Note: the PDK is modified. The flow below ran on ASAP7 with modified .lib files, in which the cells' delays, pin capacitances and power were randomly rescaled. The results are therefore not those of the original ASAP7. The other PDK files (.lef, .gds, wire RC) are unchanged.

$ cat src/rtl/mips_muldiv_pkg.sv
// rtl/mips_muldiv_pkg.sv - shared encodings and constants for the HI/LO multiply/divide unit
package mips_muldiv_pkg;

    localparam int ITER  = 32;
    localparam int CNT_W = 5;
    localparam logic [CNT_W-1:0] CNT_LAST = CNT_W'(ITER - 1);

    // wr_en bit positions
    localparam int WR_HI = 1;
    localparam int WR_LO = 0;

    localparam logic [1:0] OP_MULT  = 2'b00;
    localparam logic [1:0] OP_MULTU = 2'b01;
    localparam logic [1:0] OP_DIV   = 2'b10;
    localparam logic [1:0] OP_DIVU  = 2'b11;

    typedef enum logic [2:0] {
        S_IDLE,
        S_PREP,
        S_CALC,
        S_FIX,
        S_DONE
    } state_t;

    function automatic logic op_is_div(input logic [1:0] op);
        return op[1];
    endfunction

    // MULT and DIV (op[0] = 0) are the signed variants
    function automatic logic op_is_signed(input logic [1:0] op);
        return ~op[0];
    endfunction

endpackage

$ cat src/rtl/mips_muldiv_sign.sv
// rtl/mips_muldiv_sign.sv - combinational conditional two's-complement negate
// Ports:
//   val_i  in  WIDTH  value to pass through or negate
//   neg_i  in  1      1 = negate, 0 = pass through
//   res_o  out WIDTH  result; with neg_i = sign bit this is |val_i| as an unsigned value
module mips_muldiv_sign #(
    parameter int WIDTH = 32
) (
    input  logic [WIDTH-1:0] val_i,
    input  logic             neg_i,
    output logic [WIDTH-1:0] res_o
);

    localparam logic [WIDTH-1:0] ONE = {{(WIDTH-1){1'b0}}, 1'b1};

    assign res_o = neg_i ? (~val_i + ONE) : val_i;

endmodule

$ cat src/rtl/mips_muldiv.sv
// rtl/mips_muldiv.sv - iterative MULT/MULTU/DIV/DIVU unit driving the HI/LO write port
// Optional feature macro: MIPS_MULDIV_EARLY_EN (multiply exits CALC once remaining multiplier bits are zero).
// Ports:
//   clk, rst           clock; asynchronous active-high reset
//   start, op          launch an operation (00 MULT, 01 MULTU, 10 DIV, 11 DIVU), taken only when idle
//   src_a, src_b       multiplicand/dividend and multiplier/divisor
//   mt_en, mt_data     MTLO (bit0) / MTHI (bit1) forwarding, honoured only when idle without start
//   busy               operation in flight (registered)
//   wr_en              HI/LO write enables (bit1 HI, bit0 LO), one-cycle pulse
//   wr_hdata, wr_ldata HI and LO write data
module mips_muldiv
    import mips_muldiv_pkg::*;
(
    input  logic        clk,
    input  logic        rst,
    input  logic        start,
    input  logic [1:0]  op,
    input  logic [31:0] src_a,
    input  logic [31:0] src_b,
    input  logic [1:0]  mt_en,
    input  logic [31:0] mt_data,
    output logic        busy,
    output logic [1:0]  wr_en,
    output logic [31:0] wr_hdata,
    output logic [31:0] wr_ldata
);

    state_t             state_q, state_d;
    logic [CNT_W-1:0]   cnt_q, cnt_d;
    logic [1:0]         op_q, op_d;
    logic [31:0]        a_q, a_d;
    logic [31:0]        b_q, b_d;
    // Multiply: 64-bit product accumulator. Divide: {remainder, dividend/quotient}.
    logic [63:0]        acc_q, acc_d;
    logic               sgn_lo_q, sgn_lo_d;   // product / quotient sign
    logic               sgn_hi_q, sgn_hi_d;   // remainder sign
    logic               busy_q;
    logic [1:0]         wr_en_q, wr_en_d;
    logic [31:0]        wr_h_q, wr_h_d;
    logic [31:0]        wr_l_q, wr_l_d;

    // The two 32-bit helpers take absolute values of the operands in PREP and
    // are reused to sign-fix remainder (HI) and quotient (LO) in FIX.
    logic        in_fix;
    logic [31:0] sa_val, sb_val, sa_res, sb_res;
    logic        sa_neg, sb_neg;
    logic [63:0] prod_res;

    assign in_fix = (state_q == S_FIX);
    assign sa_val = in_fix ? acc_q[63:32] : a_q;
    assign sa_neg = in_fix ? sgn_hi_q : (op_is_signed(op_q) & a_q[31]);
    assign sb_val = in_fix ? acc_q[31:0] : b_q;
    assign sb_neg = in_fix ? sgn_lo_q : (op_is_signed(op_q) & b_q[31]);

    mips_muldiv_sign #(.WIDTH(32)) u_sign_a (.val_i(sa_val), .neg_i(sa_neg), .res_o(sa_res));
    mips_muldiv_sign #(.WIDTH(32)) u_sign_b (.val_i(sb_val), .neg_i(sb_neg), .res_o(sb_res));
    mips_muldiv_sign #(.WIDTH(64)) u_sign_p (.val_i(acc_q),  .neg_i(sgn_lo_q), .res_o(prod_res));

    // One multiply step: multiplier is shifted right each iteration, the
    // multiplicand is aligned by the iteration count.
    logic [63:0] mul_add;
    assign mul_add = acc_q + ({32'd0, a_q} << cnt_q);

    // One restoring-divide step; 34 bits so the borrow is an unambiguous sign.
    logic [33:0] div_trial;
    assign div_trial = {1'b0, acc_q[63:31]} - {2'b00, b_q};

    always_comb begin
        state_d  = state_q;
        cnt_d    = cnt_q;
        op_d     = op_q;
        a_d      = a_q;
        b_d      = b_q;
        acc_d    = acc_q;
        sgn_lo_d = sgn_lo_q;
        sgn_hi_d = sgn_hi_q;
        wr_en_d  = 2'b00;
        wr_h_d   = wr_h_q;
        wr_l_d   = wr_l_q;

        case (state_q)
            S_IDLE: begin
                if (start) begin
                    op_d    = op;
                    a_d     = src_a;
                    b_d     = src_b;
                    state_d = S_PREP;
                end else if (mt_en != 2'b00) begin
                    wr_en_d = mt_en;
                    wr_h_d  = mt_data;
                    wr_l_d  = mt_data;
                end
            end
            S_PREP: begin
                a_d      = sa_res;
                b_d      = sb_res;
                sgn_lo_d = op_is_signed(op_q) & (a_q[31] ^ b_q[31]);
                sgn_hi_d = op_is_signed(op_q) & a_q[31];
                acc_d    = op_is_div(op_q) ? {32'd0, sa_res} : 64'd0;
                cnt_d    = '0;
                state_d  = S_CALC;
`ifdef MIPS_MULDIV_EARLY_EN
                if (!op_is_div(op_q) && sb_res == 32'd0) begin
                    state_d = S_FIX;
                end
`endif
            end
            S_CALC: begin
                cnt_d = cnt_q + 1'b1;
                if (op_is_div(op_q)) begin
                    if (!div_trial[33]) begin
                        acc_d = {div_trial[31:0], acc_q[30:0], 1'b1};
                    end else begin
                        acc_d = {acc_q[62:0], 1'b0};
                    end
                end else begin
                    if (b_q[0]) begin
                        acc_d = mul_add;
                    end
                    b_d = {1'b0, b_q[31:1]};
                end
                if (cnt_q == CNT_LAST) begin
                    state_d = S_FIX;
                end
`ifdef MIPS_MULDIV_EARLY_EN
                if (!op_is_div(op_q) && b_q[31:1] == 31'd0) begin
                    state_d = S_FIX;
                end
`endif
            end
            S_FIX: begin
                cnt_d   = '0;
                wr_en_d = 2'b11;
                if (op_is_div(op_q)) begin
                    wr_h_d = sa_res;
                    wr_l_d = sb_res;
                end else begin
                    wr_h_d = prod_res[63:32];
                    wr_l_d = prod_res[31:0];
                end
                state_d = S_DONE;
            end
            S_DONE: begin
                state_d = S_IDLE;
            end
            default: begin
                state_d = S_IDLE;
            end
        endcase
    end

    always_ff @(posedge clk or posedge rst) begin
        if (rst) begin
            state_q  <= S_IDLE;
            cnt_q    <= '0;
            op_q     <= 2'b00;
            a_q      <= 32'd0;
            b_q      <= 32'd0;
            acc_q    <= 64'd0;
            sgn_lo_q <= 1'b0;
            sgn_hi_q <= 1'b0;
            busy_q   <= 1'b0;
            wr_en_q  <= 2'b00;
            wr_h_q   <= 32'd0;
            wr_l_q   <= 32'd0;
        end else begin
            state_q  <= state_d;
            cnt_q    <= cnt_d;
            op_q     <= op_d;
            a_q      <= a_d;
            b_q      <= b_d;
            acc_q    <= acc_d;
            sgn_lo_q <= sgn_lo_d;
            sgn_hi_q <= sgn_hi_d;
            busy_q   <= (state_d != S_IDLE);
            wr_en_q  <= wr_en_d;
            wr_h_q   <= wr_h_d;
            wr_l_q   <= wr_l_d;
        end
    end

    assign busy     = busy_q;
    assign wr_en    = wr_en_q;
    assign wr_hdata = wr_h_q;
    assign wr_ldata = wr_l_q;

endmodule

$ cat config.mk
export PLATFORM = asap7
export DESIGN_NAME = mips_muldiv
export DESIGN_NICKNAME = d
export VERILOG_FILES = /design/src/rtl/mips_muldiv_pkg.sv /design/src/rtl/mips_muldiv_sign.sv /design/src/rtl/mips_muldiv.sv
export SDC_FILE = /design/constraint.sdc
export NUM_CORES = 1
export LEC_CHECK = 0
export ABC_AREA = 1
export BC_NLDM_LIB_FILES = /design/modified/asap7sc7p5t_AO_RVT_FF_nldm_211120.lib /design/modified/asap7sc7p5t_INVBUF_RVT_FF_nldm_220122.lib /design/modified/asap7sc7p5t_OA_RVT_FF_nldm_211120.lib /design/modified/asap7sc7p5t_SIMPLE_RVT_FF_nldm_211120.lib /design/modified/asap7sc7p5t_SEQ_RVT_FF_nldm_220123.lib
export BUFFER_PORTS_ARGS = -buffer_cell BUFx2_ASAP7_75t_R
export CAP_MARGIN = 10
export CORE_ASPECT_RATIO = 1.1
export CORE_UTILIZATION = 30
export CORNER = BC
export CTS_BUF_LIST = BUFx4_ASAP7_75t_R BUFx8_ASAP7_75t_R BUFx16f_ASAP7_75t_R
export DETAILED_ROUTE_END_ITERATION = 10
export GPL_ROUTABILITY_DRIVEN = 0
export HOLD_SLACK_MARGIN = 8.0
export PLACE_DENSITY = 0.47
export SYNTH_ARGS = -nofsm -noshare
export SYNTH_HDL_FRONTEND = slang
export SYNTH_SLANG_ARGS = --single-unit
$ cat constraint.sdc
# times in ps, capacitances in fF
create_clock -name clk -period 420 [get_ports clk]
set_clock_uncertainty 20 [all_clocks]
set_input_delay 42 -clock clk [delete_from_list [all_inputs] [get_ports clk]]
set_output_delay 42 -clock clk [all_outputs]
set_load 3 [all_outputs]
$ cat asap7_excerpts/config.mk
# From asap7/config.mk (excerpt)
# The design's config.mk overrides what is set with ?=.
export DONT_USE_CELLS          = *x1p*_ASAP7* *xp*_ASAP7*
export DONT_USE_CELLS          += SDF* ICG*
export IO_PLACER_H             ?= M4
export IO_PLACER_V             ?= M5
export PLACE_DENSITY ?= 0.60
export MIN_ROUTING_LAYER       ?= M2
export MIN_CLK_ROUTING_LAYER   ?= M4
export MAX_ROUTING_LAYER       ?= M7
$ cat asap7_excerpts/tech.lef
# From asap7/lef/asap7_tech_1x_201209.lef (excerpt)
LAYER M1
  TYPE ROUTING ;
  DIRECTION VERTICAL ;
  PITCH 0.036 ;
  WIDTH 0.018 ;
END M1
LAYER M2
  TYPE ROUTING ;
  DIRECTION HORIZONTAL ;
  WIDTH 0.018 ;
  PITCH 0.045 0.036 ;
END M2
LAYER M3
  TYPE ROUTING ;
  DIRECTION VERTICAL ;
  PITCH 0.036 ;
  WIDTH 0.018 ;
END M3
LAYER M4
  TYPE ROUTING ;
  DIRECTION HORIZONTAL ;
  PITCH 0.048 ;
  WIDTH 0.024 ;
END M4
LAYER M5
  TYPE ROUTING ;
  DIRECTION VERTICAL ;
  PITCH 0.048 ;
  WIDTH 0.024 ;
END M5
LAYER M6
  TYPE ROUTING ;
  DIRECTION HORIZONTAL ;
  PITCH 0.064 ;
  WIDTH 0.032 ;
END M6
LAYER M7
  TYPE ROUTING ;
  DIRECTION VERTICAL ;
  PITCH 0.064 ;
  WIDTH 0.032 ;
  TYPE ROUTING ;
  DIRECTION VERTICAL ;
END M7
# From asap7/lef/asap7sc7p5t_28_R_1x_220121a.lef (excerpt)
SITE asap7sc7p5t
  CLASS CORE ;
  SIZE 0.054 BY 0.270 ;
END asap7sc7p5t
$ cat asap7_excerpts/setRC.tcl
# From asap7/setRC.tcl (excerpt)
# Resistance in kohm and capacitance in fF, per um of wire. Final timing uses extracted values instead.
set_layer_rc -layer M2 -resistance 4.62311E-02 -capacitance 1.84542E-01
set_layer_rc -layer M3 -resistance 3.63251E-02 -capacitance 1.53955E-01
set_layer_rc -layer M4 -resistance 2.03083E-02 -capacitance 1.89434E-01
set_layer_rc -layer M5 -resistance 1.93005E-02 -capacitance 1.71593E-01
set_layer_rc -layer M6 -resistance 1.18619E-02 -capacitance 1.76146E-01
set_layer_rc -layer M7 -resistance 1.25311E-02 -capacitance 1.47030E-01
set_wire_rc -signal -resistance 3.23151E-02 -capacitance 1.73323E-01
set_wire_rc -clock -resistance 5.13971E-02 -capacitance 1.44549E-01
$ cat asap7_excerpts/modified/cells.lib
/* modified .lib (not the original values) */
/* An excerpt, not the whole library; the values are the modified ones that the flow read. Cells:
   for some kinds of gate, the type with the most instances after synthesis (run 1). It also covers
   part of the worst setup path after synthesis (run 1). Some of that path's arcs have their delay
   table, with only the index points near the path's slews and loads. Where several tables fit an
   arc's edges, the slowest sets its delay; tables that set no delay on this path are left out.
   Further tables are examples, with their first few index points only. Units and nominal
   conditions, the same in each file, are given once. Everything else is left out. */
/* /design/modified/asap7sc7p5t_AO_RVT_FF_nldm_211120.lib (modified) */
library (asap7sc7p5t_AO_RVT_FF_nldm_211120) {
  delay_model : table_lookup;
  capacitive_load_unit (1,ff);
  leakage_power_unit : "1pW";
  time_unit : "1ps";
  voltage_unit : "1V";
  nom_voltage : 0.77;
  lu_table_template (delay_template_7x7_x1) {
    variable_1 : input_net_transition;
    variable_2 : total_output_net_capacitance;
  }
  power_lut_template (power_template_7x7_x1) {
    variable_1 : input_transition_time;
    variable_2 : total_output_net_capacitance;
  }
  cell (AO221x1_ASAP7_75t_R) {
    area : 0.1458;
    pin (Y) {
      direction : output;
      function : "(A1 * A2) + (B1 * B2) + (C)";
      max_capacitance : 46.08;
      timing () {
        related_pin : "B1";
        timing_sense : positive_unate;
        timing_type : combinational;
        when : "(A1 * !A2 * B2 * !C)";
        cell_rise (delay_template_7x7_x1) {
          index_1 ("10, 20, 40");
          index_2 ("0.72, 1.44, 2.88");
          values ( \
            "13.5356, 15.4573, 18.7474", \
            "15.6127, 17.5287, 20.8179", \
            "18.6008, 20.5537, 23.9278" \
          );
        }
      }
    }
    pin (A1) {
      direction : input;
      capacitance : 0.46147;
    }
    pin (A2) {
      direction : input;
      capacitance : 0.431387;
    }
    pin (B1) {
      direction : input;
      capacitance : 0.501983;
    }
    pin (B2) {
      direction : input;
      capacitance : 0.473076;
    }
    pin (C) {
      direction : input;
      capacitance : 0.470283;
    }
  }
  cell (AOI21x1_ASAP7_75t_R) {
    area : 0.11664;
    leakage_power () {
      value : 85.6402;
    }
    pin (Y) {
      direction : output;
      function : "(!A1 * !B) + (!A2 * !B)";
      max_capacitance : 23.04;
      internal_power () {
        related_pin : "B";
        when : "(!A1 * !A2)";
        rise_power (power_template_7x7_x1) {
          index_1 ("5, 10, 20");
          index_2 ("0.36, 0.72");
          values ( \
            "0.337792, 0.342765", \
            "0.332107, 0.334866", \
            "0.336522, 0.337509" \
          );
        }
      }
    }
    pin (A1) {
      direction : input;
      capacitance : 1.09102;
    }
    pin (A2) {
      direction : input;
      capacitance : 0.958998;
    }
    pin (B) {
      direction : input;
      capacitance : 1.09263;
    }
  }
}
/* /design/modified/asap7sc7p5t_INVBUF_RVT_FF_nldm_220122.lib (modified) */
library (asap7sc7p5t_INVBUF_RVT_FF_nldm_211120) {
  lu_table_template (delay_template_7x7_x1) {
    variable_1 : input_net_transition;
    variable_2 : total_output_net_capacitance;
  }
  cell (BUFx2_ASAP7_75t_R) {
    area : 0.0729;
    leakage_power () {
      value : 57.4059;
    }
    pin (Y) {
      direction : output;
      function : "A";
      max_capacitance : 92.16;
      timing () {
        related_pin : "A";
        timing_sense : positive_unate;
        timing_type : combinational;
        cell_fall (delay_template_7x7_x1) {
          index_1 ("10, 20");
          index_2 ("2.88, 5.76, 11.52, 23.04");
          values ( \
            "10.3471, 12.6188, 16.7827, 24.8669", \
            "12.2276, 14.501, 18.6396, 26.7193" \
          );
        }
      }
    }
    pin (A) {
      direction : input;
      capacitance : 0.421241;
    }
  }
  cell (INVx1_ASAP7_75t_R) {
    area : 0.04374;
    leakage_power () {
      value : 27.7238;
    }
    pin (Y) {
      direction : output;
      function : "!A";
      max_capacitance : 46.08;
      timing () {
        related_pin : "A";
        timing_sense : negative_unate;
        timing_type : combinational;
        cell_rise (delay_template_7x7_x1) {
          index_1 ("5, 10, 20");
          index_2 ("0.72, 1.44, 2.88, 5.76, 11.52");
          values ( \
            "4.89066, 6.75026, 10.3917, 17.5739, 31.9304", \
            "6.28242, 8.33379, 11.9588, 19.1784, 33.506", \
            "8.25202, 10.9769, 15.2706, 22.494, 36.7761" \
          );
        }
      }
    }
    pin (A) {
      direction : input;
      capacitance : 0.663205;
    }
  }
}
/* /design/modified/asap7sc7p5t_OA_RVT_FF_nldm_211120.lib (modified) */
library (asap7sc7p5t_OA_RVT_FF_nldm_211120) {
  lu_table_template (delay_template_7x7_x1) {
    variable_1 : input_net_transition;
    variable_2 : total_output_net_capacitance;
  }
  cell (OAI21x1_ASAP7_75t_R) {
    area : 0.11664;
    leakage_power () {
      value : 107.142;
    }
    pin (Y) {
      direction : output;
      function : "(!A1 * !A2) + (!B)";
      max_capacitance : 46.08;
      timing () {
        related_pin : "A2";
        timing_sense : negative_unate;
        timing_type : combinational;
        cell_rise (delay_template_7x7_x1) {
          index_1 ("5, 10, 20");
          index_2 ("0.72, 1.44");
          values ( \
            "8.68964, 10.8305", \
            "10.0285, 12.1997", \
            "12.1094, 14.5895" \
          );
        }
      }
    }
    pin (A1) {
      direction : input;
      capacitance : 1.00376;
    }
    pin (A2) {
      direction : input;
      capacitance : 0.873925;
    }
    pin (B) {
      direction : input;
      capacitance : 1.1169;
    }
  }
}
/* /design/modified/asap7sc7p5t_SIMPLE_RVT_FF_nldm_211120.lib (modified) */
library (asap7sc7p5t_SIMPLE_RVT_FF_nldm_250407) {
  lu_table_template (delay_template_7x7) {
    variable_1 : input_net_transition;
    variable_2 : total_output_net_capacitance;
  }
  power_lut_template (power_template_7x7) {
    variable_1 : input_transition_time;
    variable_2 : total_output_net_capacitance;
  }
  cell (AND2x2_ASAP7_75t_R) {
    area : 0.08748;
    cell_leakage_power : 53.9198;
    leakage_power () {
      value : 53.9198;
    }
    pin (Y) {
      direction : output;
      function : "(A * B)";
      max_capacitance : 92.16;
      timing () {
        related_pin : "A";
        timing_sense : positive_unate;
        timing_type : combinational;
        cell_rise (delay_template_7x7) {
          index_1 ("5, 10");
          index_2 ("1.44, 2.88");
          values ( \
            "13.3404, 15.6247", \
            "14.2309, 16.513" \
          );
        }
      }
    }
    pin (A) {
      direction : input;
      capacitance : 0.458077;
    }
    pin (B) {
      direction : input;
      capacitance : 0.467379;
    }
  }
  cell (FAx1_ASAP7_75t_R) {
    area : 0.20412;
    pin (CON) {
      direction : output;
      function : "(!A * !B) + (!A * !CI) + (!B * !CI)";
      max_capacitance : 46.08;
      timing () {
        related_pin : "CI";
        timing_sense : negative_unate;
        timing_type : combinational;
        when : "(!A * B)";
        cell_rise (delay_template_7x7) {
          index_1 ("5, 10, 20");
          index_2 ("0.72, 1.44");
          values ( \
            "10.6451, 13.712", \
            "11.7712, 14.8579", \
            "14.2057, 17.2786" \
          );
        }
      }
    }
    pin (SN) {
      direction : output;
      function : "(A * B * !CI) + (A * !B * CI) + (!A * B * CI) + (!A * !B * !CI)";
      max_capacitance : 46.08;
    }
    pin (A) {
      direction : input;
      capacitance : 2.10458;
    }
    pin (B) {
      direction : input;
      capacitance : 2.30924;
    }
    pin (CI) {
      direction : input;
      capacitance : 1.70083;
    }
  }
  cell (MAJx2_ASAP7_75t_R) {
    area : 0.13122;
    cell_leakage_power : 150.917;
    leakage_power () {
      value : 150.917;
    }
    pin (Y) {
      direction : output;
      function : "(A * B) + (A * C) + (B * C)";
      max_capacitance : 92.16;
    }
    pin (A) {
      direction : input;
      capacitance : 0.679892;
    }
    pin (B) {
      direction : input;
      capacitance : 1.28822;
    }
    pin (C) {
      direction : input;
      capacitance : 1.10937;
    }
  }
  cell (NAND2x1_ASAP7_75t_R) {
    area : 0.08748;
    cell_leakage_power : 62.7996;
    leakage_power () {
      value : 62.7996;
    }
    pin (Y) {
      direction : output;
      function : "(!A) + (!B)";
      max_capacitance : 46.08;
      timing () {
        related_pin : "B";
        timing_sense : negative_unate;
        timing_type : combinational;
        cell_fall (delay_template_7x7) {
          index_1 ("10, 20, 40");
          index_2 ("0.72, 1.44");
          values ( \
            "6.77391, 8.77107", \
            "8.20385, 10.855", \
            "9.8251, 13.3829" \
          );
        }
      }
    }
    pin (A) {
      direction : input;
      capacitance : 0.841604;
    }
    pin (B) {
      direction : input;
      capacitance : 0.842829;
    }
  }
  cell (NOR2x1_ASAP7_75t_R) {
    area : 0.08748;
    cell_leakage_power : 30.7348;
    leakage_power () {
      value : 30.7348;
    }
    pin (Y) {
      direction : output;
      function : "(!A * !B)";
      max_capacitance : 46.08;
      timing () {
        related_pin : "B";
        timing_sense : negative_unate;
        timing_type : combinational;
        cell_fall (delay_template_7x7) {
          index_1 ("5, 10, 20, 40, 80");
          index_2 ("0.72, 1.44, 2.88, 5.76");
          values ( \
            "4.20815, 5.53923, 8.07453, 13.0077", \
            "5.17843, 6.62279, 9.18282, 14.1473", \
            "6.43151, 8.34135, 11.3955, 16.4332", \
            "8.11483, 10.5973, 14.6054, 20.8445", \
            "10.3417, 13.6079, 18.8768, 27.1425" \
          );
        }
      }
      internal_power () {
        related_pin : "B";
        rise_power (power_template_7x7) {
          index_1 ("5, 10, 20");
          index_2 ("0.72, 1.44");
          values ( \
            "0.623571, 0.637982", \
            "0.607549, 0.6195", \
            "0.604718, 0.610782" \
          );
        }
      }
    }
    pin (A) {
      direction : input;
      capacitance : 1.03497;
    }
    pin (B) {
      direction : input;
      capacitance : 1.04898;
    }
  }
  cell (OR4x1_ASAP7_75t_R) {
    area : 0.10206;
    cell_leakage_power : 42.3399;
    leakage_power () {
      value : 42.3399;
    }
    pin (Y) {
      direction : output;
      function : "(A) + (B) + (C) + (D)";
      max_capacitance : 46.08;
      timing () {
        related_pin : "A";
        timing_sense : positive_unate;
        timing_type : combinational;
        cell_rise (delay_template_7x7) {
          index_1 ("5, 10, 20");
          index_2 ("0.72, 1.44, 2.88");
          values ( \
            "9.46495, 11.4192, 15.0843", \
            "10.8173, 12.7739, 16.4497", \
            "12.6815, 14.6772, 18.3842" \
          );
        }
      }
    }
    pin (A) {
      direction : input;
      capacitance : 0.46642;
    }
    pin (B) {
      direction : input;
      capacitance : 0.435688;
    }
    pin (C) {
      direction : input;
      capacitance : 0.434757;
    }
    pin (D) {
      direction : input;
      capacitance : 0.447615;
    }
  }
  cell (TIEHIx1_ASAP7_75t_R) {
    area : 0.04374;
    cell_leakage_power : 0.631338;
    leakage_power () {
      value : 0.631338;
    }
    pin (H) {
      direction : output;
      function : "1";
    }
  }
  cell (XOR2x2_ASAP7_75t_R) {
    area : 0.16038;
    cell_leakage_power : 168.76;
    leakage_power () {
      value : 168.76;
    }
    pin (Y) {
      direction : output;
      function : "(A * !B) + (!A * B)";
      max_capacitance : 92.16;
      timing () {
        related_pin : "A";
        timing_sense : non_unate;
        timing_type : combinational;
        cell_rise (delay_template_7x7) {
          index_1 ("5, 10, 20");
          index_2 ("1.44, 2.88");
          values ( \
            "17.3685, 19.3123", \
            "18.4717, 20.4187", \
            "20.3905, 22.339" \
          );
        }
      }
    }
    pin (A) {
      direction : input;
      capacitance : 0.736911;
    }
    pin (B) {
      direction : input;
      capacitance : 0.800488;
    }
  }
}
/* /design/modified/asap7sc7p5t_SEQ_RVT_FF_nldm_220123.lib (modified) */
library (asap7sc7p5t_SEQ_RVT_FF_nldm_220123) {
  lu_table_template (delay_template_7x7) {
    variable_1 : input_net_transition;
    variable_2 : total_output_net_capacitance;
  }
  power_lut_template (passive_power_template_7x1) {
    variable_1 : input_transition_time;
  }
  cell (DFFASRHQNx1_ASAP7_75t_R) {
    area : 0.37908;
    leakage_power () {
      value : 171.604;
    }
    pin (QN) {
      direction : output;
      function : "IQN";
      max_capacitance : 46.08;
      timing () {
        related_pin : "CLK";
        timing_sense : non_unate;
        timing_type : rising_edge;
        cell_fall (delay_template_7x7) {
          index_1 ("5, 10");
          index_2 ("0.72, 1.44");
          values ( \
            "32.8702, 36.3966", \
            "34.2491, 37.7801" \
          );
        }
      }
    }
    pin (CLK) {
      direction : input;
      capacitance : 0.422648;
      internal_power () {
        when : "(!D * !RESETN * !SETN * !QN)";
        rise_power (passive_power_template_7x1) {
          index_1 ("5, 10");
          values ( \
            "0.44154, 0.435151" \
          );
        }
      }
    }
    pin (D) {
      direction : input;
      capacitance : 0.52368;
    }
    pin (RESETN) {
      direction : input;
      capacitance : 0.674444;
    }
    pin (SETN) {
      direction : input;
      capacitance : 0.978146;
    }
    ff (IQN,IQNN) {
      clear : "!SETN";
      clocked_on : "CLK";
      next_state : "!D";
      preset : "!RESETN";
    }
  }
}
Results with the modified .lib:
### Word-level counts from Yosys, hierarchy flattened

Index checks and enable logic that the tools add are counted.

| operators by class | value |
|---|---|
| $add $sub $neg | 6 |
| eq/ne operators | 9 |
| shift operators | 1 |
| mux-type cells | 30 |
| bitwise logic cells | 8 |
| reduce and logical (&&, ||, !) cells | 14 |

Operators by type and width:

| operator | count |
|---|---|
| $mux W32 | 12 |
| $mux W64 | 4 |
| $pmux W32 S2 | 3 |
| $pmux W64 S2 | 1 |
| $pmux W32 S3 | 1 |
| $add A32 B1 Y32 const B | 2 |
| $add A64 B1 Y64 const B | 1 |
| $add A64 B64 Y64 | 1 |
| $not A32 Y32 | 2 |
| $not A64 Y64 | 1 |
| $shl A32 B5 Y64 | 1 |
| $sub A33 B32 Y34 | 1 |
| $pmux W3 S4 | 1 |
| $pmux W5 S2 | 1 |
| $reduce_bool A2 Y1 | 5 |
| $ne A2 B2 Y1 const B | 4 |
| $eq A3 B2 Y1 const B | 2 |
| $mux W3 | 2 |
| $reduce_and A2 Y1 | 3 |
| $reduce_and A3 Y1 | 2 |
| $reduce_bool A3 Y1 | 2 |
| $add A5 B1 Y5 const B | 1 |
| $eq A5 B5 Y1 const B | 1 |
| $mux W2 | 2 |
| 9 further kinds | 12 |

| word-level totals | value |
|---|---|
| flip-flop bits (word level) | 207 |
| output and inout bits | 67 |

### Longest topological paths before layout

Gate-level depths: netlist (run 1).

| depth | value |
|---|---|
| depth after elaboration | 7 |
| depth in mapped cells | 24 |
| depth with buffers taken out | 23 |

### Modules after synthesis

From an unflattened synthesis (run 1), not the netlist that was laid out.

| unflattened totals | value |
|---|---|
| cells, all modules | 4474 |
| area total of the unflattened synthesis | 501.537 µm² |

Modules (own cells, without submodules):

| module | instances | cells an instance | area each (µm²) |
|---|---|---|---|
| mips_muldiv | 1 | 3704 | 421.770 |
| mips_muldiv_sign at u_sign_p | 1 | 412 | 42.413 |
| mips_muldiv_sign at u_sign_a ... | 2 | 179 | 18.677 |

### Worst setup path before layout (run 1)

No wires, ideal clock.

| timing path | value |
|---|---|
| path kind | register to register |
| start | reg acc_q[31] |
| end | reg acc_q[57] |
| setup time | 13.7 ps |
| arrival | 291.0 ps |
| required time | 386.3 ps |
| slack | 95.3 ps |
| cell stages (with the launch flop) | 23 |
| clock period less this slack | 324.7 ps |
| cell sequence | DFFASRHQNx1 > BUFx2 > INVx1 > NOR2x1 > FAx1 > INVx1 > FAx1 > AO221x1 > AOI21x1 > INVx1 > AO21x1 > NAND2x1 > AOI21x1 > NOR2x1 > INVx1 > AOI21x1 > NOR2x1 > NOR2x2 > BUFx2 > BUFx2 > AOI21x1 > AOI21x1 > OAI21x1 |

| between the ends | value |
|---|---|
| cells in the longest elaborated chain, start to end | 4 |

RTL lines:

| what | line | RTL |
|---|---|---|
| from (decl) | mips_muldiv.sv:34 | `logic [63:0] acc_q, acc_d;` |
| from (signal assigned) | mips_muldiv.sv:159 | `acc_q <= 64'd0;` |
| from (signal assigned) | mips_muldiv.sv:172 | `acc_q <= acc_d;` |
| $add A64 B64 Y64 / $sub A33 B32 Y34 (equally long branches) | mips_muldiv.sv:62, mips_muldiv.sv:66 |  |
| $mux W64, on equally long branches | mips_muldiv.sv:117, mips_muldiv.sv:111 |  |
| $mux W64 (*) | mips_muldiv.sv:110 | `if (op_is_div(op_q)) begin` |
| $pmux W64 S2 (*) | mips_muldiv.sv:81 | `case (state_q)` |

Mark *: on every way between the ends. The rest lies on a longest branch, timed or not. The select of a mux whose other input is x is not followed.
A chain may end at the register's enable or synchronous reset.

### Final worst setup path (run 1)

| timing path | value |
|---|---|
| start | reg b_q[0] |
| end | reg acc_q[35] |

| between the ends | value |
|---|---|
| cells in the longest elaborated chain, start to end | 4 |

RTL lines:

| what | line | RTL |
|---|---|---|
| from (decl) | mips_muldiv.sv:32 | `logic [31:0] b_q, b_d;` |
| from (signal assigned) | mips_muldiv.sv:158 | `b_q <= 32'd0;` |
| from (signal assigned) | mips_muldiv.sv:171 | `b_q <= b_d;` |
| $sub A33 B32 Y34 | mips_muldiv.sv:66 | `assign div_trial = {1'b0, acc_q[63:31]} - {2'b00, b_q};` |
| $mux W64 | mips_muldiv.sv:111 | `if (!div_trial[33]) begin` |
| $mux W64 | mips_muldiv.sv:110 |  |
| $pmux W64 S2 | mips_muldiv.sv:81 |  |

Several ways; a longest one is shown, not always the timed one.

### The excerpt's cells in the synthesized netlist (run 1)

Cells by type:

| library cell | count | area of all instances (µm²) |
|---|---|---|
| NOR2x1 | 753 | 65.872 |
| AOI21x1 | 612 | 71.384 |
| INVx1 | 602 | 26.331 |
| NAND2x1 | 257 | 22.482 |
| XOR2x2 | 236 | 37.850 |
| DFFASRHQNx1 | 207 | 78.470 |
| OAI21x1 | 205 | 23.911 |
| BUFx2 | 199 | 14.507 |
| AND2x2 | 86 | 7.523 |
| AO221x1 | 15 | 2.187 |
| MAJx2 | 11 | 1.443 |
| OR4x1 | 6 | 0.612 |
| FAx1 | 2 | 0.408 |
| TIEHIx1 | 1 | 0.044 |
| types not in the excerpt (34) | 1034 | 125.738 |
| all cells | 4226 | 478.763 |

### Worst setup path after synthesis (run 1), arc by arc

No wires, ideal clock.

| launch | value |
|---|---|
| path kind | register to register |
| clock arrival at the launching flip-flop | 0.0 ps |

Arcs:

| library cell | arc | edges | input slew (ps) | load capacitance (fF) | arc delay (ps) |
|---|---|---|---|---|---|
| DFFASRHQNx1 | CLK -> QN | rise -> fall | 0.0 | 0.42 | 30.0 |
| BUFx2 | A -> Y | fall -> fall | 11.2 | 5.25 | 12.4 |
| INVx1 | A -> Y | fall -> rise | 9.7 | 6.59 | 21.1 |
| NOR2x1 | B -> Y | rise -> fall | 38.6 | 2.70 | 13.9 |
| FAx1 | CI -> CON | fall -> rise | 16.4 | 1.22 | 15.5 |
| INVx1 | A -> Y | rise -> fall | 27.4 | 2.88 | 15.2 |
| FAx1 | CI -> CON | fall -> rise | 19.0 | 1.30 | 16.4 |
| AO221x1 | B1 -> Y | rise -> rise | 25.6 | 2.39 | 20.6 |
| AOI21x1 | A2 -> Y | rise -> fall | 14.2 | 1.40 | 6.7 |
| INVx1 | A -> Y | fall -> rise | 8.8 | 0.55 | 5.5 |
| AO21x1 | A1 -> Y | rise -> rise | 6.0 | 3.92 | 16.0 |
| NAND2x1 | B -> Y | rise -> fall | 19.2 | 1.41 | 10.6 |
| AOI21x1 | A2 -> Y | fall -> rise | 13.7 | 1.05 | 7.7 |
| NOR2x1 | B -> Y | rise -> fall | 9.4 | 1.40 | 6.4 |
| INVx1 | A -> Y | fall -> rise | 8.5 | 0.96 | 6.5 |
| AOI21x1 | A2 -> Y | rise -> fall | 8.0 | 1.78 | 6.5 |
| NOR2x1 | B -> Y | fall -> rise | 9.4 | 4.44 | 12.5 |
| NOR2x2 | B -> Y | rise -> fall | 21.1 | 7.59 | 13.3 |
| BUFx2 | A -> Y | fall -> fall | 19.2 | 8.29 | 16.2 |
| BUFx2 | A -> Y | fall -> fall | 14.1 | 9.59 | 16.2 |
| AOI21x1 | A2 -> Y | fall -> rise | 15.9 | 1.09 | 8.1 |
| AOI21x1 | B -> Y | rise -> fall | 10.2 | 0.87 | 5.1 |
| OAI21x1 | A2 -> Y | fall -> rise | 7.6 | 0.52 | 8.8 |

| end of the path | value |
|---|---|
| arrival | 291.0 ps |
| required time | 386.3 ps |
| slack | 95.3 ps |

Results with the modified .lib:
==> metrics.txt, run 1 <==
status completed; # Post-CTS Setup Buffers 0; Min Clock Period, post-route 380.5 ps; most frequent cells after synthesis NOR2x1, AOI21x1, INVx1; Worst Hold Class primary input to flip-flop; Final #Nets 4949; syn_area_per_cell 0.1133 sq um; WL/cell 3.485 um; RSZ-0062 raised after global routing no; Initial Util 0.3029; largest net degree at the start of global routing 87; remaining global-route overflow 0; first-iteration detailed-routing DRC count 567; die area 1760 sq um; largest family of logic cells by synthesized area compound AO/OA/AOI/OAI gates; post-synthesis register bit count 207; CTS max path bufs 3; Setup crit start kind flip-flop; Critical Path Start b_q[0]; synthesized area 478.8 sq um; Post-Syn Instances 4226; number of global-route vias before repair 34990; critical path's slowest cell DFFASRHQNx1; total global routing track utilization 0.1199; area of the multi-input gates 350.3 sq um; Vias/cell 7.838; Buffers & Inverters on Critical Path 5; max_cap viols 0; Ports 170; count of cell types in the netlist 48; remaining antenna violation count after routing 0; Final Cycle Share 0.9060; CTS Buf Count 18; worst path arrival time 387 ps; Antenna diodes 0; first-pass GRT wire length 24870 um; DR DRC count 0; Crit Path Category flip-flop to flip-flop; RR Startpoint b_q[0]; asr flop ratio synth 1.000; area added between synthesis and finish 11.61%; Buffers on Ports 169; post-synthesis simple-gate area fraction 0.2957; share of layout cells above drive strength 1 0.2754; CP delay by family, top compound AO/OA/AOI/OAI gates; DPL Wire Length 15230 um; clock sink count 207; CTS tree done; root buffer cell BUFx8; final hold slack 10.91 ps; sequential area share after synthesis 0.1639; post-synthesis xor/xnor area fraction 0.09779; area share of fa/ha/maj cells after synthesis 0.003868; setup violation total in the final timing report 0; DR vias 41080; CP endpoint kind flip-flop; Crit Path Max Fanout 15; Tightest Pin Transition 304.3 ps; Final Hold Vio Count 0; Die H 43.90 um; Final TNS setup 0 ps; CP most frequent cell AOI21x1; relative slew slack 0.04921; Crit path required time 426 ps; ranking of synthesized cells by area DFFASRHQNx1, AOI21x1, NOR2x1, XOR2x2, INVx1; CP max stage delay 49 ps; Worst-Skew Late Latency 41 ps; htree depth 1; top_reg_cell synth DFFASRHQNx1; worst path cell trace NOR2x1 > FAx1 > INVx1 > FAx1 > AO221x1 > AOI21x1 > INVx1 > AO21x1 > NAND2x1 > AOI21x1 > NOR2x1 > INVx1 > AOI21x1 > NOR2x1 > NOR2x2 > INVx2 > OA21x2 > AOI21x1 > AOI21x1 > INVx2; total wire length 18270 um; register area 78.47 sq um; core area 1581 sq um; Rows 154; Synth warnings 1; width of the die 40.09 um; fin. max-slew vios 0; compound-cell area share of the yosys netlist 0.3344; fmax 2628 MHz; area share of the largest cell type after synthesis 0.1639; cell taking the most area after synthesis DFFASRHQNx1; clk slew on worst S/H paths 10 ps; fillers 8240; HP Start start; top-count cell post-synth NOR2x1; Pre-antenna DRT Iters 4
## per-layer routing
layer  up-vias  global-route usage  wire (um)
M2       23800              0.2746       6972
M3        2266              0.2584       9328
M6           0                   0          0
M5           0             0.01996        476
M7           -                   0          0
M4         262             0.02524       1489
M1       14750                   -          -
## cell families after synthesis
family,count (synthesis)
DFF,207
and+or+nand+nor,1441
AOI/OAI and AO/OA,1384
xor gates and xnor gates,291
other,1
adders and majority gates,13
buffers and inverters,889
## state kept, by name (all words and copies together), names as in the netlist
signal	cells
acc_q	64
sgn_hi_q	1
state_q	3
sgn_lo_q	1
b_q	32
a_q	32
wr_hdata	32
wr_ldata	32
busy	1
cnt_q	5
op_q	2
wr_en	2
## tightest hold or removal path: stages
cell and delay, ps:
BUFx2 14, AO32x1 14, AO21x1 9
## placed cells by master, fill, tap and decap left out, types with 14 or more instances in the layout
cell type / n
XNOR2x2: 45
XOR2x2: 236
OAI21x1: 205
AND4x1: 19
BUFx16f: 17
OA21x2: 136
BUFx6f: 17
NAND2x1: 257
AO21x1: 240
INVx2: 39
DFFASRHQNx1: 207
BUFx3: 94
AND3x1: 85
NOR2x2: 40
NOR3x1: 123
NOR2x1: 753
INVx1: 597
AOI221x1: 33
AO221x1: 15
AND2x2: 86
AOI211x1: 25
TIEHIx1: 207
AOI22x1: 76
AO32x1: 14
NAND2x2: 43
BUFx2: 530
AOI21x1: 612
## metrics by stage
stage	area (sq um)	std cells	utilization	worst slack, ps
floorplan	487.8	4432	-	43.84
global placement	500.9	4849	0.3169	55.78
detailed placement	500.9	4849	0.3169	55.84
CTS	534.3	5240	0.3380	54.07
global route	534.4	5241	0.3381	33.92
finish	534.4	5241	0.3381	39.48
## what timing repair did
item / in CTS / in global routing
endpoints found under the hold margin: 144 / 4
hold buffers: 360 / 1
resized for setup: 0 / 0
## path summary, 6_finish.rpt
path	end	slack, ps	cells past startpoint
max	acc_q[35]	39	20
min	a_q[1]	11	3
max reg2reg	acc_q[35]	39	20
min reg2reg	wr_hdata[8]	13	1
max in group asynchronous	a_q[29]	233	6
min in group asynchronous	b_q[27]	13	5
## layout make-up
class                      instances  area share
sequential                       207      0.1468
timing repair buffer             641     0.09233
clock buffer                      24     0.01222
inverter                         640     0.05389
clock inverter                     7    0.001064
multi-input combinational       3129      0.6556
tap                              386     0.02106
tie                              207     0.01694
Power of run 1 is not shown: default switching activity piles up to over one toggle a cycle in this logic, so the estimate is an artifact.
==> run 2, diff against run 1 <==
--- a/config.mk
+++ b/config.mk
@@ -10,13 +10,13 @@
 export BUFFER_PORTS_ARGS = -buffer_cell BUFx2_ASAP7_75t_R
 export CAP_MARGIN = 10
 export CORE_ASPECT_RATIO = 1.1
-export CORE_UTILIZATION = 30
+export CORE_UTILIZATION = 50
 export CORNER = BC
-export CTS_BUF_LIST = BUFx4_ASAP7_75t_R BUFx8_ASAP7_75t_R BUFx16f_ASAP7_75t_R
+export CTS_BUF_LIST = BUFx2_ASAP7_75t_R BUFx4_ASAP7_75t_R BUFx8_ASAP7_75t_R
 export DETAILED_ROUTE_END_ITERATION = 10
 export GPL_ROUTABILITY_DRIVEN = 0
 export HOLD_SLACK_MARGIN = 8.0
-export PLACE_DENSITY = 0.47
+export PLACE_DENSITY = 0.69
 export SYNTH_ARGS = -nofsm -noshare
 export SYNTH_HDL_FRONTEND = slang
 export SYNTH_SLANG_ARGS = --single-unit
Results with the modified .lib:
==> run 2 against run 1 <==
  * Critical endpoint is now acc_q[30]
  * Largest cell class unchanged
  * Die area shrank 38%
  * First-iteration DRC count grew 45%
  * Non-clock buffer count shrank 78
  * Final area shrank 1.3%
  * Critical path depth shrank 1
  * Sequential share of layout area grew 0.19 points
==> metrics.txt, run 2 (synthesis gave the netlist of run 1 again) <==
status completed; htree depth 2 (+1); core area 945.6 sq um (-40%); CTS Buf Count 36 (+18); Crit path required time 423 ps (-3 ps); WL/cell 3.142 um (-9.9%); Final Cycle Share 0.9253 (+0.01934); number of global-route vias before repair 35530 (+1.6%); Tightest Pin Transition 222.4 ps (-81.85 ps); most frequent cells in the layout NOR2x1, AOI21x1, INVx1; Vias/cell 8.111 (+3.5%); total wire length 16050 um (-12%); share of layout cells above drive strength 1 0.2688 (-0.006627); fmax 2573 MHz (-2.1%); RSZ-0062 raised after global routing no; Initial Util 0.5063 (+0.2034); Worst Hold Class primary input to async pin; Top reg by flops acc_q; max reg flops 64 (unchanged); Setup crit start kind flip-flop; Crit Path Category flip-flop to flip-flop; Pre-antenna DRT Iters 4 (unchanged); width of the die 31.50 um (-21%); clk slew on worst S/H paths 6 ps (-4 ps); area added between synthesis and finish 10.19%; Rows 119 (-23%); remaining global-route overflow 0 (unchanged); Min Clock Period, post-route 388.6 ps (+8.124 ps); fin. max-slew vios 0 (unchanged); Place WS 60.47 ps (+4.621 ps); clock sink count 207 (unchanged); setup violation total in the final timing report 0 (unchanged); relative slew slack 0.3050 (+0.2558); Worst-Skew Late Latency 37 ps (-3 ps); max_cap viols 0 (unchanged); CP endpoint kind flip-flop; largest net degree at the start of global routing 73 (-16%); DR vias 41440 (+0.89%); post-CTS sizing 0 (unchanged); remaining antenna violation count after routing 0 (unchanged); DPL Wire Length 12970 um (-15%); Final TNS setup 0 ps (unchanged); die area 1085 sq um (-38%); Buffers on Ports 169 (unchanged); Final Hold Vio Count 0 (unchanged); DR DRC count 0 (unchanged); root buffer cell BUFx8; worst path arrival time 391 ps (+5 ps); Crit Path Max Fanout 42 (+27); Antenna diodes 0 (unchanged); CTS max path bufs 3 (unchanged); first-pass GRT wire length 22560 um (-9.3%); first-iteration detailed-routing DRC count 820 (+45%); Ports 170 (unchanged); Final #Nets 4889 (-1.2%); Die H 34.45 um (-22%); fillers 5198 (-37%); commonest non-fill, non-tap cell in the layout NOR2x1; total global routing track utilization 0.1733 (+0.05343); Setup WS post-layout 31.36 ps (-8.124 ps); CTS tree done
[run 2: changes by cell type in the layout (fill, tap and decap cells not counted), sizes merged]
cell / before / now
INV: 647 / 653
BUF: 665 / 615
[run 2: worst paths after layout]
kind | from | end | slack, ps | cells after the start
worst max-delay path | cnt_q[0] | acc_q[30] | 31 | 19
worst min-delay path | rst | wr_hdata[25] | 9 | 3
worst max register to register | cnt_q[0] | acc_q[30] | 31 | 19
worst min register to register | wr_hdata[16] | wr_hdata[16] | 13 | 1
max in group asynchronous | rst | a_q[24] | 266 | 4
min in group clk | src_b[21] | b_q[21] | 12 | 5
[run 2: final cells by class]
class,instances,area [sq um],area share
Sequential cell,207,78.47,0.1487
Inverter,640,28.78,0.05456
Multi-Input combinational cell,3129,350.3,0.6641
Tie cell,207,9.054,0.01716
Clock inverter,13,0.8311,0.001575
Timing Repair Buffer,563,43.29,0.08206
Clock buffer,52,8.077,0.01531
Tap cell,298,8.690,0.01647
[run 2: routing by layer]
layer,GRT usage,up-vias,routed length [um]
M3,0.3579,3611,7863
M7,0.0009700,-,10
M1,-,14650,-
M6,0.0006204,2,19
M5,0.04903,18,713
M2,0.3704,22690,4972
M4,0.06709,475,2471
[run 2: what timing repair did]
item                      CTS  global route
hold buffers              291             1
hold endpoints to repair  130             2
setup buffers               0             0
[run 2: worst max-delay path, stage by stage, from the launching register on]
cell and delay (ps):
DFFASRHQNx1 50, BUFx6f 17, NAND2x1 36, AOI21x1 14, OAI21x1 19, AOI21x1 8, NOR2x1 9, AOI21x1 12
XOR2x2 26, NOR2x2 9, INVx3 9, NOR2x2 8, NAND2x2 18, NOR2x1 8, NAND2x1 21, NAND2x1 13
XOR2x2 18, AOI21x1 7, AOI21x1 7, AOI21x1 7
[run 2: per-stage QoR]
| stage | area, sq um | util | hold WS, ps | instances |
|---|---|---|---|---|
| finish | 527.5 | 0.5579 | 9.092 | 5109 |
| floorplan | 487.8 | - | 11.57 | 4432 |
| global route | 527.5 | 0.5579 | 9.947 | 5109 |
| detailed placement | 497.3 | 0.5260 | 12.48 | 4752 |
| global placement | 497.3 | 0.5260 | 12.63 | 4752 |
| CTS | 527.5 | 0.5578 | 8.032 | 5108 |
Power of run 2 is left out for the same reason.
==> run 3, diff against run 2 <==
--- a/config.mk
+++ b/config.mk
@@ -9,7 +9,6 @@
 export BC_NLDM_LIB_FILES = /design/modified/asap7sc7p5t_AO_RVT_FF_nldm_211120.lib /design/modified/asap7sc7p5t_INVBUF_RVT_FF_nldm_220122.lib /design/modified/asap7sc7p5t_OA_RVT_FF_nldm_211120.lib /design/modified/asap7sc7p5t_SIMPLE_RVT_FF_nldm_211120.lib /design/modified/asap7sc7p5t_SEQ_RVT_FF_nldm_220123.lib
 export BUFFER_PORTS_ARGS = -buffer_cell BUFx2_ASAP7_75t_R
 export CAP_MARGIN = 10
-export CORE_ASPECT_RATIO = 1.1
 export CORE_UTILIZATION = 50
 export CORNER = BC
 export CTS_BUF_LIST = BUFx2_ASAP7_75t_R BUFx4_ASAP7_75t_R BUFx8_ASAP7_75t_R
Results with the modified .lib:
==> run 3 against run 2 <==
  * The flow now finishes with violations (max-slew violations)
  * Critical path depth increased by 4
  * Non-clock buffer count increased by 3
  * Final area about the same
  * Setup slack got worse by 0.33 ps
  * Routed wire length decreased by 1.0%
  * Via count decreased by 1.2%
  * Hold slack got worse by 3.8 ps
  * Largest cell class unchanged
==> metrics.txt, run 3 (synthesis gave the netlist of run 1 again) <==
fin cells 5096 (-0.25%); Rows 114 (-4.2%); relative slew slack -0.3693 (-0.6743); WL/cell 3.118 um (-0.74%); largest net degree at the start of global routing 107 (+47%); max_cap viols 0 (unchanged); Tightest Pin Transition 438.2 ps (+215.8 ps); number of global-route vias before repair 35390 (-0.39%); remaining global-route overflow 0 (unchanged); core area 950.7 sq um (+0.54%); RSZ-0062 raised after global routing no; Worst-Skew Late Latency 39 ps (+2 ps); Die H 32.94 um (-4.4%); Worst Hold Class primary input to async pin; Top reg by flops acc_q; CTS Buf Count 35 (-2.8%); fmax 2571 MHz (about the same); Pre-antenna DRT Iters 4 (unchanged); DPL Wire Length 12920 um (-0.41%); reg2reg path depth 23 (+4); area added between synthesis and finish 10.10% (about the same); share of layout cells above drive strength 1 0.2686 (about the same); Initial Util 0.5036 (-0.002741); Buffers on Ports 169 (unchanged); Final Cycle Share 0.9261 (about the same); total wire length 15890 um (-1.0%); CTS max path bufs 3 (unchanged); Crit Path Category flip-flop to flip-flop; max reg flops 64 (unchanged); clk slew on worst S/H paths 7 ps (about the same); most frequent cells in the layout NOR2x1, AOI21x1, INVx1; CP endpoint kind flip-flop; commonest non-fill, non-tap cell in the layout NOR2x1; DR DRC count 0 (unchanged); Final #Nets 4891 (+0.041%); clock sink count 207 (unchanged); final hold slack 5.281 ps (-3.811 ps); fin. max-slew vios 58 (+58); Ports 170 (unchanged); width of the die 32.94 um (+4.6%); CP endpoint acc_q[35]; Antenna diodes 0 (unchanged); Final TNS setup 0 ps (unchanged); die area 1085 sq um (about the same); remaining antenna violation count after routing 0 (unchanged); first-pass GRT wire length 22440 um (-0.55%); status finished, violations left; first-iteration detailed-routing DRC count 784 (-4.4%); Final Hold Vio Count 0 (unchanged); Inst Count DP 4723 (-0.61%); total global routing track utilization 0.1728 (-0.0005342); RR Startpoint acc_q[31]; Crit Path Max Fanout 16 (-62%); setup violation total in the final timing report 0 (unchanged); Vias/cell 8.035 (-0.95%); root buffer cell BUFx8; DR vias 40940 (-1.2%); Crit path required time 425 ps (+3 ps); htree depth 2 (unchanged); CTS tree done; failing checks max-slew violations; post-CTS sizing 0 (unchanged); reg-to-reg endpoint acc_q[35]; r2r setup slk 31 ps (about the same); worst path arrival time 394 ps (+3 ps); Setup crit start kind flip-flop; Critical Path Start acc_q[31]; Min Clock Period, post-route 389.0 ps (+0.3292 ps)
-- run 3: how the worst min path moves through the flow --
| stage | slack, ps | from | to | depth (start not counted) |
|---|---|---|---|---|
| global placement | 13 | wr_hdata[5] | wr_hdata[5] | 1 |
| CTS | 8 | mt_data[9] | wr_hdata[9] | 6 |
| global route | 10 | src_a[15] | a_q[15] | 5 |
| floorplan | 12 | wr_hdata[16] | wr_hdata[16] | 1 |
| finish | 5 | rst | wr_ldata[2] | 3 |
| detailed placement | 13 | wr_ldata[23] | wr_ldata[23] | 1 |
-- run 3: per-layer routing --
| metal | wire [um] | track usage | vias to the layer above |
|---|---|---|---|
| M1 | - | - | 14650 |
| M4 | 2790 | 0.08245 | 458 |
| M2 | 5040 | 0.3833 | 22310 |
| M3 | 7453 | 0.3396 | 3513 |
| M5 | 588 | 0.04050 | 14 |
| M6 | 14 | 0.0003420 | 4 |
| M7 | 4 | 0.0004105 | - |
-- run 3: what timing repair did --
action | in CTS | in global routing
hold endpoints to repair | 129 | 2
hold buffers | 311 | 1
endpoints found under the setup margin | 0 | 0
setup buffers | 0 | 0
-- run 3: metrics by stage --
stage / worst slack, ps / instance area [sq um] / utilization
after detailed placement: 47.28 / 496.0 / 0.5217
after global placement: 50.71 / 496.0 / 0.5217
after CTS: 46.60 / 527.1 / 0.5544
final: 31.03 / 527.1 / 0.5545
after floorplan: 43.84 / 487.8 / -
after global routing: 25.91 / 527.1 / 0.5545
-- run 3: layout make-up --
| cell class | count | area [sq um] |
|---|---|---|
| tap | 286 | 8.340 |
| clock inverter | 13 | 0.8748 |
| inverter | 640 | 28.80 |
| multi-input combinational | 3129 | 350.3 |
| sequential | 207 | 78.47 |
| fill | 5260 | 423.6 |
| timing repair buffer | 566 | 43.78 |
| clock buffer | 48 | 7.480 |
| tie | 207 | 9.054 |
-- run 3: critical path, stage by stage (launching register included) --
cell and delay [ps]:
DFFASRHQNx1 33, BUFx3 11, INVx1 5, BUFx3 11, NOR2x1 10, FAx1 14, INVx1 16, FAx1 16
AO221x1 23, AOI21x1 9, INVx1 7, AO21x1 20, NAND2x1 16, AOI21x1 7, NOR2x1 7, INVx1 7
AOI21x1 9, NOR2x1 15, NOR2x2 24, INVx2 34, OA21x2 28, AOI21x1 8, AOI21x1 9, INVx2 5
Power of run 3 is left out for the same reason.
